**config.mk**
```make
export PLATFORM = asap7
export DESIGN_NAME = fmeas_sequencer
export DESIGN_NICKNAME = d
export VERILOG_FILES = /design/src/rtl/fmeas_sequencer.sv
export SDC_FILE = /design/constraint.sdc
export NUM_CORES = 1
export LEC_CHECK = 0
export BUFFER_PORTS_ARGS = -buffer_cell BUFx2_ASAP7_75t_R
export CORE_ASPECT_RATIO = 1.4
export CORE_MARGIN = 2
export CORE_UTILIZATION = 64
export CORNER = BC
export DETAILED_ROUTE_END_ITERATION = 8
export HOLD_SLACK_MARGIN = 12.0
export PLACE_DENSITY_LB_ADDON = 0.05
export SLEW_MARGIN = 20
export SYNTH_ARGS = -nofsm -noshare
export SYNTH_HDL_FRONTEND = slang
export SYNTH_SLANG_ARGS = --single-unit
```
**constraint.sdc**
```tcl
# times in ps, capacitances in fF
create_clock -name clk -period 466 [get_ports clk]
set_clock_uncertainty 20 [all_clocks]
set_input_delay 46.6 -clock clk [delete_from_list [all_inputs] [get_ports clk]]
set_output_delay 46.6 -clock clk [all_outputs]
set_load 1 [all_outputs]
```
**src/rtl/fmeas_sequencer.sv**
```systemverilog
// fmeas_sequencer: runs one ring-oscillator frequency-measurement round.
// It clears all counters, opens a shared gate window, waits for the ROS-domain
// synchronisers to settle, then latches and streams each enabled counter in turn
// through the readout shift register. The FSM state is exposed on state_dbg.
module fmeas_sequencer #(
  parameter int COUNTER_LENGTH = 20,
  parameter int GATE_CYCLES    = 4096,
  parameter int CLEAR_CYCLES   = 4,
  parameter int SETTLE_CYCLES  = 16
) (
  input  logic       clk,
  input  logic       reset,
  input  logic       ena,
  input  logic       start,
  input  logic       abort,
  input  logic       continuous,
  input  logic [3:0] ros_mask,
  output logic       gate,
  output logic       ctr_reset,
  output logic       latch_counter,
  output logic [1:0] counter_select,
  output logic       frame_valid,
  output logic       busy,
  output logic       done,
  output logic [7:0] round_count,
  output logic [2:0] state_dbg
);

  // One frame carries the counter value plus a 4-bit header/trailer.
  localparam int FRAME_CYCLES = COUNTER_LENGTH + 4;
  localparam int MAX_A   = (GATE_CYCLES > FRAME_CYCLES) ? GATE_CYCLES : FRAME_CYCLES;
  localparam int MAX_B   = (CLEAR_CYCLES > SETTLE_CYCLES) ? CLEAR_CYCLES : SETTLE_CYCLES;
  localparam int MAX_CNT = (MAX_A > MAX_B) ? MAX_A : MAX_B;
  localparam int CW      = $clog2(MAX_CNT + 1);

  typedef enum logic [2:0] {
    S_IDLE   = 3'd0,
    S_CLEAR  = 3'd1,
    S_GATE   = 3'd2,
    S_SETTLE = 3'd3,
    S_LATCH  = 3'd4,
    S_SHIFT  = 3'd5
  } state_t;

  state_t        state;
  logic [3:0]    mask_q;  // mask copy frozen for the whole round
  logic [CW-1:0] cnt;     // remaining cycles in the current timed state, counts down to 0

  assign state_dbg = state;

  // Index of the lowest enabled oscillator.
  function automatic logic [1:0] lowest_set(input logic [3:0] m);
    logic [1:0] r;
    r = 2'd0;
    for (int i = 3; i >= 0; i--) begin
      if (m[i]) r = 2'(i);
    end
    return r;
  endfunction

  // True when an enabled oscillator with a higher index than cur remains.
  function automatic logic has_next(input logic [3:0] m, input logic [1:0] cur);
    logic r;
    r = 1'b0;
    for (int i = 0; i < 4; i++) begin
      if (m[i] && (i > int'(cur))) r = 1'b1;
    end
    return r;
  endfunction

  // Lowest enabled oscillator index strictly above cur.
  function automatic logic [1:0] next_set(input logic [3:0] m, input logic [1:0] cur);
    logic [1:0] r;
    r = cur;
    for (int i = 3; i >= 0; i--) begin
      if (m[i] && (i > int'(cur))) r = 2'(i);
    end
    return r;
  endfunction

  // Round sequencer: every output is a register updated alongside the state.
  always_ff @(posedge clk) begin
    if (reset) begin
      state          <= S_IDLE;
      mask_q         <= 4'd0;
      cnt            <= '0;
      gate           <= 1'b0;
      ctr_reset      <= 1'b0;
      latch_counter  <= 1'b0;
      counter_select <= 2'd0;
      frame_valid    <= 1'b0;
      busy           <= 1'b0;
      done           <= 1'b0;
      round_count    <= 8'd0;
    end else if (ena) begin
      // Single-cycle pulses fall back to 0 unless re-asserted below.
      latch_counter <= 1'b0;
      done          <= 1'b0;
      if (abort && (state != S_IDLE)) begin
        // Abandon the round outright: no done pulse, round_count untouched.
        state       <= S_IDLE;
        gate        <= 1'b0;
        ctr_reset   <= 1'b0;
        frame_valid <= 1'b0;
        busy        <= 1'b0;
      end else begin
        case (state)
          S_IDLE: begin
            if (start && (ros_mask != 4'd0)) begin
              mask_q    <= ros_mask;
              ctr_reset <= 1'b1;
              busy      <= 1'b1;
              cnt       <= CW'(CLEAR_CYCLES - 1);
              state     <= S_CLEAR;
            end
          end
          S_CLEAR: begin
            if (cnt == '0) begin
              // ctr_reset drops on the same edge gate rises, so they never overlap.
              ctr_reset <= 1'b0;
              gate      <= 1'b1;
              cnt       <= CW'(GATE_CYCLES - 1);
              state     <= S_GATE;
            end else begin
              cnt <= cnt - 1'b1;
            end
          end
          S_GATE: begin
            if (cnt == '0) begin
              gate  <= 1'b0;
              cnt   <= CW'(SETTLE_CYCLES - 1);
              state <= S_SETTLE;
            end else begin
              cnt <= cnt - 1'b1;
            end
          end
          S_SETTLE: begin
            if (cnt == '0) begin
              counter_select <= lowest_set(mask_q);
              latch_counter  <= 1'b1;
              state          <= S_LATCH;
            end else begin
              cnt <= cnt - 1'b1;
            end
          end
          S_LATCH: begin
            frame_valid <= 1'b1;
            cnt         <= CW'(FRAME_CYCLES - 1);
            state       <= S_SHIFT;
          end
          S_SHIFT: begin
            if (cnt == '0) begin
              frame_valid <= 1'b0;
              if (has_next(mask_q, counter_select)) begin
                // Counters still hold their gated values; just read the next one.
                counter_select <= next_set(mask_q, counter_select);
                latch_counter  <= 1'b1;
                state          <= S_LATCH;
              end else begin
                round_count <= round_count + 8'd1;
                if (continuous && (ros_mask != 4'd0)) begin
                  mask_q    <= ros_mask;
                  ctr_reset <= 1'b1;
                  cnt       <= CW'(CLEAR_CYCLES - 1);
                  state     <= S_CLEAR;
                end else begin
                  done  <= ~continuous;
                  busy  <= 1'b0;
                  state <= S_IDLE;
                end
              end
            end else begin
              cnt <= cnt - 1'b1;
            end
          end
          default: begin
            state <= S_IDLE;
            busy  <= 1'b0;
          end
        endcase
      end
    end
  end

endmodule

```
## After elaboration in Yosys (flattened, before gate mapping)

Index checks and enable logic that the tools add are counted.
W data, S select, Z words.

| operators by class | value |
|---|---|
| eq/ne operators | 24 |
| order comparisons | 3 |
| multiplexer cells | 68 |
| reduce and logical (&&, ||, !) cells | 26 |
| bitwise gates (word level) | 3 |
| add/sub/neg operators | 2 |

Operator list:

| cell | count |
|---|---|
| $mux W13 | 7 |
| $pmux W13 S6 | 1 |
| $mux W1 | 31 |
| $ne A3 B3 Y1 const B | 10 |
| $reduce_and A7 Y1 | 4 |
| $mux W3 | 7 |
| $mux W2 | 10 |
| $pmux W3 S6 | 1 |
| $mux W4 | 4 |
| $ne A2 B2 Y1 const B | 7 |
| $logic_not A13 Y1 | 1 |
| $sub A13 B1 Y13 const B | 1 |
| $reduce_and A6 Y1 | 2 |
| $reduce_bool A3 Y1 | 3 |
| $add A8 B1 Y8 const B | 1 |
| $pmux W4 S2 | 1 |
| $reduce_bool A4 Y1 | 2 |
| $eq A3 B2 Y1 const B | 2 |
| $eq A3 B3 Y1 const B | 2 |
| $logic_and A1 B1 Y1 | 6 |
| $pmux W1 S2 | 3 |
| $pmux W1 S3 | 2 |
| $reduce_bool A6 Y1 | 1 |
| $reduce_and A5 Y1 | 1 |
| other kinds (12) | 16 |

| word-level totals | value |
|---|---|
| flip-flop bits (word level) | 36 |
| output and inout port bits | 19 |
| bits of input ports | 10 |
| logic and storage cells | 137 |

## Depth between registers and ports, before layout

Gate-level depths: netlist (run 1).

| logic depth | value |
|---|---|
| depth in word-level cells | 14 |
| depth in mapped cells | 8 |

## Worst setup path after synthesis (run 1)

OpenSTA, ideal clock, no wires.

| path | value |
|---|---|
| path kind | register to register |
| start point | reg state[1], in the netlist state_dbg[1] |
| end point | reg round_count[2] |
| buffers on the path | 1 |
| stages on the path, launching flop included | 8 |
| slack | 228.6 ps |
| library setup time | 15.2 ps |
| arrival | 202.2 ps |
| path through | DFFHQNx1 > INVx4 > OR3x2 > AO221x1 > OR5x1 > BUFx6f > OAI21x1 > AND3x2 |

| on the way | value |
|---|---|
| word-level cells in the longest chain between the ends | 4 |
| elaborated cells between the ends (all ways) | 5 |

RTL lines:

| element | RTL line | text |
|---|---|---|
| start, declared | 45 | `state_t state;` |
| start signal, assigned | 84 | `state <= S_IDLE;` |
| start signal, assigned | 101 | `state <= S_IDLE;` |
| start signal, assigned | 114 | `state <= S_CLEAR;` |
| $reduce_bool A3 Y1 | 99 | `if (abort && (state != S_IDLE)) begin` |
| $logic_and A1 B1 Y1 | 99 |  |
| $not A1 Y1 (no source line) | -- |  |
| $reduce_and A5 Y1 (no source line) (*) | -- |  |
| end signal, assigned | 160 | `round_count <= round_count + 8'd1;` |
| end, declared | 25 | `output logic [7:0] round_count,` |

Mark *: on every way between the ends. The rest lies on a longest branch, timed or not.
A chain may end at the register's enable or synchronous reset.

## Worst setup path after layout (run 1)

| path | value |
|---|---|
| start point | reg state[2], in the netlist state_dbg[2] |
| end point | reg round_count[2] |

Same word-level chain as after synthesis.

==> results.cfg, run 1 <==
[logic_synthesis]
synth_warnings = 1
ys_ff_latch = 36
synth_fp_nets = 315
syn-mean-instance-area_sq_um = 0.123
postSynthCellCount = 305
async_flop_share = 0
syn-cell-area_sq_um = 37.6
synthDistinctLibCells = 42
seq_area_frac_synth = 0.279
synth-main-ff-cell = DFFHQNx1

[cts]
cts_root_buf = BUFx2
clk_path_buf_depth = 2
htreeDepth = 2
clock_sinks = 36
cts_made_buffers = 5
cts_tree = done
clock_latency_ps = 40
clk_pin_slew_worst_paths_ps = 28

[timing]
tightest_slew_ps = 140
worst_hold_slack_ps = 17.7
setup_viol = 0
post-route-period-util = 0.623
fin_ws_ps = 176
fmax_ghz = 3.44
maxSlewViolCount = 0
setup_tns_ps = 0
hold_viol = 0
max_slew_margin = 0.563
fin_crit_ps = 290
rsz0062_at_grt = false

[detailed_routing]
avgViaCountPerCell = 7.38
top_layer = M5
drtAntennaViolNets = 0
m4_length_um = 60
drt-wirelength-per-cell_um = 1.98
drc = 0
via_count = 2887
drtPass1Iterations = 3
drt-m2-wl_um = 275
finalWirelength_um = 776
drt_iter0_drc = 86
route.m3.wl_um = 424

[die]
die-area_sq_um = 137
core-area_sq_um = 55.5
rows = 32
initial_utilization = 0.677
die_w_um = 10.5
pin_count = 29
die_h_um = 13.1

[placed_design]
gp_congestion = 0.565
dp_cells = 377
numPortBuffers = 28
place_hpwl_um = 565
dp_slack_ps = 181
placed_cell_area_sq_um = 39.7

[layout]
layout_commonest_cell = BUFx2
area_delta_synth_final_pct = 9.62
fin_cells = 391
fin_util = 0.742
drive_above_1_share = 0.355
layout_common_cells = BUFx2, DFFHQNx1, INVx1
fin_area_sq_um = 41.2
antenna_cells = 0
final_nets = 336

[worst_setup_path]
arrival_ps = 301
r2r_slack_ps = 176
crit_fanout = 22
timing.rr.start = state_dbg[2]$_SDFFE_PP0P_
crit_required_ps = 477
cp_top_family = simple AND/OR/NAND/NOR gates
crit_chain = OR3x2 > AO221x1 > OR5x1 > OAI21x1 > AND3x2
slowest_delay_ps = 88
end_kind = flip-flop
worstReg2RegEnd = round_count[2]$_SDFFE_PP0P_
slowest_stage = DFFHQNx1
crit_buf_inv = 0
worstSetupPathType = reg2reg
crit_path_start_kind = flip-flop
worstRegToRegCells = 5

[power]
power.density_nw_per_um2 = 9280
finalPower_mw = 0.383
ir_worst_vdd_mv = 2.06
leakagePower_nw = 25.7

[hold_path]
min-delay-start = ros_mask[3]
whs_endpoint = mask_q[3]$_SDFFE_PP0P_
hp-class = in2reg
min_path_cells = 3

[status]
outcome = finished clean

[grt]
grt_max_degree = 29
overflow = 0
grt_pass1_wl_mm = 1.24
grt_pass1_vias = 2644
gr-usage-all-layers = 0.0684

[flow_run]
maxCapViolCount = 0
[tightest hold or removal path, stage by stage]
cell     delay, ps
BUFx2           10
BUFx2           13
OA211x2         21
[timing repair]
item,in CTS,in global routing
resized for setup,0,0
endpoints found under the hold margin,9,0
hold buffers,6,0
setup buffers,0,0
[logic make-up (layout without fill, tap and decap cells)]
logic type	Yosys count	in the layout	share of synthesized area
flops	36	36	0.279
simple gates	118	118	0.299
compound gates	93	93	0.315
buf+inv	55	77	0.0931
xor+xnor	3	3	0.0132
[routing by layer]
layer	global-route usage	up-vias
M6	0	0
M3	0.158	147
M4	0.0205	26
M2	0.133	1564
M7	0	-
M5	0.0161	0
M1	-	1150
[flip-flops by register name, indices dropped and copies added, names as in the netlist]
register        flops
busy                1
gate                1
mask_q              4
latch_counter       1
cnt                13
frame_valid         1
counter_select      2
state_dbg           3
ctr_reset           1
done                1
round_count         8
[Yosys cell counts (6+ instances only)]
cell / n / area, sq um
DFFHQNx1: 36 / 10.5
NOR2x1: 8 / 0.700
INVx1: 31 / 1.36
AND2x2: 19 / 1.66
OR4x1: 10 / 1.02
OA211x2: 15 / 1.75
BUFx2: 10 / 0.729
NAND2x1: 21 / 1.84
OA21x2: 15 / 1.53
AO221x1: 6 / 0.875
OR3x1: 12 / 1.05
OAI21x1: 14 / 1.63
BUFx3: 6 / 0.525
AND3x1: 21 / 1.84
AO21x1: 14 / 1.22
[worst max-delay path by stage]
stage                               from                          end  slack (ps)  cells past startpoint
2_1_floorplan  state_dbg[1]$_SDFFE_PP0P_  round_count[2]$_SDFFE_PP0P_         229                      7
3_3_place_gp   state_dbg[2]$_SDFFE_PP0P_          cnt[1]$_SDFFE_PP0P_         183                      5
3_5_place_dp   state_dbg[2]$_SDFFE_PP0P_          cnt[1]$_SDFFE_PP0P_         181                      5
4_1_cts        state_dbg[2]$_SDFFE_PP0P_  round_count[4]$_SDFFE_PP0P_         182                      5
5_1_grt        state_dbg[1]$_SDFFE_PP0P_  round_count[4]$_SDFFE_PP0P_         173                      6
6_report       state_dbg[2]$_SDFFE_PP0P_  round_count[2]$_SDFFE_PP0P_         176                      5
[report_power, final]
group | internal [mW] | switching [mW]
clock | 0.0588 | 0.0440
combinational | 0.0619 | 0.0782
sequential | 0.128 | 0.0115
[layout make-up]
cell class              instances  area [sq um]
repair buffers                 34          2.48
well taps                      64          1.87
multi-input cells             214          23.6
clock inverters                 1        0.0729
flip-flops and latches         36          10.5
fillers                       322          14.3
inverters                      35          1.66
clock buffers                   7          1.04
No activity file was read; power rests on OpenSTA's default activity.
==> run 2, diff against run 1 <==
- ABC_AREA: unset -> 1
- CORE_UTILIZATION: 64 -> 60
- clock period: 466 -> 300 ps (I/O delays scaled with it)
==> run 2 against run 1 <==
Effect of this change: largest power group is now combinational logic; global-route usage down 0.51 points; critical path depth up 5; sequential power up 47%; critical path type unchanged; via count down 2.5%.
==> results.cfg, run 2 <==
[cts]
cts_made_buffers = 5
postCtsSetupRepairBufs = 0
ctsResizeCount = 0
cts_root_buf = BUFx2
htreeDepth = 2
clock_latency_ps = 40
clk_path_buf_depth = 2
clk_pin_slew_worst_paths_ps = 27
clock_sinks = 36
cts_tree = done

[placed_design]
gp_congestion = 0.566
dp_cells = 443
place_hpwl_um = 564
placed_cell_area_sq_um = 43.3
numPortBuffers = 28

[worst_setup_path]
r2r_slack_ps = 23
crit_fanout = 6
worst_path_most_repeated_cell = NAND2x1
crit_path_start_kind = flip-flop
cp_top_family = simple AND/OR/NAND/NOR gates
cp-endpoint = mask_q[0]$_SDFFE_PP0P_
crit_chain = NAND2x1 > NOR2x1 > AND2x2 > NAND2x2 > NAND2x1 > NAND2x2 > NOR2x2 > NAND2x1 > BUFx2 > AOI21x1
worstSetupPathType = reg2reg
end_kind = flip-flop
slowest_stage = DFFHQNx1
cp_num_cells = 10
slowest_delay_ps = 52
cp-startpoint = cnt[0]$_SDFFE_PP0P_
crit_buf_inv = 1
timing.rr.start = cnt[0]$_SDFFE_PP0P_
worstReg2RegEnd = mask_q[0]$_SDFFE_PP0P_
crit_required_ps = 318
worstRegToRegCells = 10
arrival_ps = 295

[layout]
area_delta_synth_final_pct = 15.3
fin_area_sq_um = 45.9
fin_cells = 472
antenna_cells = 0
top_regs = cnt: 13 flops, round_count: 8 flops, mask_q: 4 flops
final_nets = 411
top_register = cnt
drive_above_1_share = 0.236
largest_reg_flops = 13
layout_common_cells = INVx1, NAND2x1, BUFx2

[logic_synthesis]
synth_top_area_share = 0.264
synth_fp_nets = 362
async_flop_share = 0
syn-mean-instance-area_sq_um = 0.113
synthTopCellsByCount = INVx1, NAND2x1, NOR2x1
netlist_top_cells_area = DFFHQNx1, NAND2x1, OAI21x1
synth-main-ff-cell = DFFHQNx1
syn-cell-area_sq_um = 39.8
ys_ff_latch = 36
synth_warnings = 1
synthDistinctLibCells = 26
postSynthCellCount = 352
seq_area_frac_synth = 0.264
synth_top_area_cell = DFFHQNx1

[die]
core-area_sq_um = 64.3
die-area_sq_um = 148
pin_count = 29
die_h_um = 13.6
die_w_um = 10.9
rows = 35
initial_utilization = 0.619

[timing]
rsz0062_at_grt = false
max_slew_margin = 0.744
hold_viol = 0
maxSlewViolCount = 0
post-route-period-util = 0.925
fmax_ghz = 3.61
tightest_slew_ps = 81.9
setup_tns_ps = 0
setup_viol = 0
fin_crit_ps = 277

[power]
ir_worst_vdd_mv = 3.67
leakagePower_nw = 28.5
power.density_nw_per_um2 = 12900

[detailed_routing]
finalWirelength_um = 732
drtPass1Iterations = 3
drt_iter0_drc = 42
drc = 0
drt-wirelength-per-cell_um = 1.55
via_count = 2816
drtAntennaViolNets = 0
avgViaCountPerCell = 5.97

[grt]
grt_pass1_wl_mm = 1.23
grt_pass1_vias = 2770
gr-usage-all-layers = 0.0634
grt_max_degree = 18
overflow = 0

[flow_run]
maxCapViolCount = 0

[status]
outcome = finished clean

[hold_path]
hp-class = in2reg
-- run 2: cell count changes in the layout (fill, tap and decap cells not counted), sizes merged, moves of 9 or more --
cell / delta
AOI21: +36
OR3: -11
INV: +27
XOR2: +13
OA21: -11
NOR2: +39
OA211: -15
OAI21: +28
NAND2: +40
AND3: -21
BUF: +20
AND2: -13
OR4: -9
-- run 2: layout make-up --
type                            count  area [sq um]
Multi-Input combinational cell    242          25.5
Fill cell                         380          18.4
Sequential cell                    36          10.5
Timing Repair Buffer               54          4.01
Inverter                           62          2.80
Tap cell                           70          2.04
Clock buffer                        7          1.04
Clock inverter                      1        0.0729
-- run 2: repair_timing --
item,in CTS,in global routing
hold buffers,21,0
hold endpoints to repair,19,0
endpoints found under the setup margin,0,0
-- run 2: how the worst min path moves through the flow --
stage,start,endpoint,cells after the start
6_report,ena,latch_counter$_SDFFE_PP0P_,4
3_5_place_dp,ctr_reset$_SDFFE_PP0P_,ctr_reset$_SDFFE_PP0P_,3
5_1_grt,ena,latch_counter$_SDFFE_PP0P_,4
3_3_place_gp,busy$_SDFFE_PP0P_,busy$_SDFFE_PP0P_,3
4_1_cts,ena,latch_counter$_SDFFE_PP0P_,4
2_1_floorplan,ros_mask[0],mask_q[0]$_SDFFE_PP0P_,2
-- run 2: report_power, final --
| group | internal [mW] | switching [mW] |
|---|---|---|
| Clock | 0.0912 | 0.0689 |
| Sequential | 0.196 | 0.0101 |
| Combinational | 0.0849 | 0.143 |
| Total | 0.372 | 0.222 |
-- run 2: cell families (layout without fill, tap and decap cells) --
kind of cell,Yosys count,in the layout,share of synthesized area
AO/OA/AOI/OAI,101,101,0.289
XOR/XNOR,14,14,0.0564
buffers and inverters,74,124,0.0967
flip-flops,36,36,0.264
AND/OR/NAND/NOR,127,127,0.295
-- run 2: per-stage QoR --
| step | worst slack (ps) | util | power (mW) | hold WS (ps) |
|---|---|---|---|---|
| 2_1_floorplan | 54.5 | - | 0.411 | 14.8 |
| 3_3_place_gp | 27.4 | 0.673 | 0.434 | 23.2 |
| 3_5_place_dp | 22.7 | 0.673 | 0.435 | 23.8 |
| 4_1_cts | 23.4 | 0.714 | 0.596 | 13.1 |
| 5_1_grt | 11.0 | 0.714 | 0.613 | 13.3 |
| 6_report | 22.6 | 0.714 | 0.594 | 13.8 |
-- run 2: tightest hold or removal path: stages --
cell	delay, ps
BUFx2	10
BUFx2	21
NAND3x1	17
AOI21x1	7
-- run 2: per-layer routing --
layer,track usage,wire length [um],vias to the layer above
M3,0.144,393,98
M1,-,-,1199
M7,0,0,-
M4,0.0164,36,31
M2,0.122,273,1488
M6,0,0,0
M5,0.0222,29,0
==> run 3, diff against run 2 <==
- BUFFER_PORTS_ARGS: -buffer_cell BUFx2_ASAP7_75t_R -> -buffer_cell BUFx4_ASAP7_75t_R
- CORE_UTILIZATION: 60 -> 61
- CTS_BUF_LIST: unset -> BUFx4_ASAP7_75t_R BUFx8_ASAP7_75t_R
==> run 3 against run 2 <==
Effect of this change: non-clock buffer count down 2; setup slack worse by 11 ps; sequential share of layout area fell by 0.084 points; via count up 0.67%; critical path depth grew 1; critical path type unchanged; highest routed layer unchanged.
==> results.cfg, run 3 (synthesis results as in run 2) <==
[layout]
multi_input_area_sq_um = 25.5
fin_area_sq_um = 46.1
fillers = 383
top_register = cnt
antenna_cells = 0
largest_reg_flops = 13
final_nets = 409
area_delta_synth_final_pct = 15.9
top_regs = cnt: 13 flops, round_count: 8 flops, mask_q: 4 flops
seqCellArea_sq_um = 10.5
drive_above_1_share = 0.235
layout_common_cells = INVx1, NAND2x1, NOR2x1

[timing]
post-route-period-util = 0.961
hold_viol = 0
setup_viol = 0
setup_tns_ps = 0
tightest_slew_ps = 88.0
rsz0062_at_grt = false
fin_crit_ps = 288
maxSlewViolCount = 0
max_slew_margin = 0.725
fmax_ghz = 3.47

[worst_setup_path]
crit_fanout = 6
arrival_ps = 309
end_kind = flip-flop
worstSetupPathType = reg2reg
crit_required_ps = 321
crit_path_start_kind = flip-flop

[detailed_routing]
drtAntennaViolNets = 0
avgViaCountPerCell = 6.06
drtPass1Iterations = 4
via_count = 2835
drc = 0
finalWirelength_um = 726
drt-wirelength-per-cell_um = 1.55
drt_iter0_drc = 33

[cts]
cts_root_buf = BUFx4
clk_path_buf_depth = 2
clock_sinks = 36
clk_pin_slew_worst_paths_ps = 19
htreeDepth = 2
clock_latency_ps = 43
cts_made_buffers = 5
postCtsSetupRepairBufs = 0
cts_tree = done

[grt]
grt_pass1_wl_mm = 1.21
grt_pass1_vias = 2747
gr-usage-all-layers = 0.0628
grt_max_degree = 32
overflow = 0

[power]
ir_worst_vdd_mv = 3.15
power.density_nw_per_um2 = 12000
clockPowerShare = 0.209
pwr-share-comb = 0.416
p_seq_frac = 0.375
p_sw_mw = 0.222
leakagePower_nw = 29.0
intPower_mw = 0.330
p_sw_frac = 0.402

[die]
die-area_sq_um = 147
pin_count = 29
initial_utilization = 0.642
die_h_um = 13.6
core-area_sq_um = 62.0
die_w_um = 10.8
rows = 34

[hold_path]
hp-class = in2reg

[placed_design]
placed_cell_area_sq_um = 43.9
gp_congestion = 0.550
numPortBuffers = 28
place_hpwl_um = 556

[status]
outcome = finished clean

[flow_run]
maxCapViolCount = 0
==> run 3: per-layer routing <==
metal | routed length [um] | track usage | vias to the layer above
M1 | - | - | 1195
M2 | 274 | 0.125 | 1511
M3 | 392 | 0.144 | 98
M4 | 37 | 0.0147 | 31
M5 | 21 | 0.0157 | 0
M6 | 0 | 0 | 0
M7 | 0 | 0 | -
==> run 3: worst max-delay path, stage by stage, from the launching register on <==
cell and delay [ps]:
DFFHQNx2 51, NAND2x1 23, NOR2x1 24, AND2x2 29, NAND2x2 19, NAND2x1 23, NAND2x2 24, NOR2x2 20
NAND2x1 11, BUFx2 14, AOI21x1 6, BUFx2 17
==> run 3: final timing paths <==
path	from	end	slack, ps	depth (start not counted)
worst max-delay path	cnt[0]$_SDFFE_PP0P_	mask_q[3]$_SDFFE_PP0P_	12	11
worst min-delay path	reset	counter_select[0]$_SDFFE_PP0P_	10	3
worst max register to register	cnt[0]$_SDFFE_PP0P_	mask_q[3]$_SDFFE_PP0P_	12	11
worst min register to register	busy$_SDFFE_PP0P_	busy$_SDFFE_PP0P_	24	3
==> run 3: cell type report <==
class / count / area share
clock inverters: 3 / 0.00474
flip-flops and latches: 36 / 0.228
multi-input cells: 242 / 0.552
well taps: 68 / 0.0430
inverters: 62 / 0.0607
repair buffers: 52 / 0.101
clock buffers: 5 / 0.0111
==> run 3: power by group through the flow <==
| stage | clock network, mW | logic, mW | registers, mW |
|---|---|---|---|
| final | 0.115 | 0.230 | 0.207 |
| after global routing | 0.120 | 0.240 | 0.208 |
| after CTS | 0.115 | 0.230 | 0.207 |
| after detailed placement | 0 | 0.224 | 0.214 |
| after global placement | 0 | 0.223 | 0.214 |
| after floorplan | 0 | 0.199 | 0.212 |
==> run 3: per-stage QoR <==
step / utilization / hold WS (ps) / cells / setup WS (ps) / power [mW]
2_1_floorplan: - / 14.8 / 352 / 54.5 / 0.411
3_3_place_gp: 0.709 / 23.2 / 440 / 26.6 / 0.436
3_5_place_dp: 0.709 / 23.7 / 440 / 22.7 / 0.438
4_1_cts: 0.744 / 12.7 / 468 / 12.1 / 0.552
5_1_grt: 0.745 / 13.5 / 468 / 1.60 / 0.568
6_report: 0.745 / 9.53 / 468 / 11.8 / 0.552
==> run 3: timing repair <==
item,in CTS,in global routing
hold endpoints to repair,30,0
setup endpoints to repair,0,1
hold buffers,20,0
resized for setup,0,1
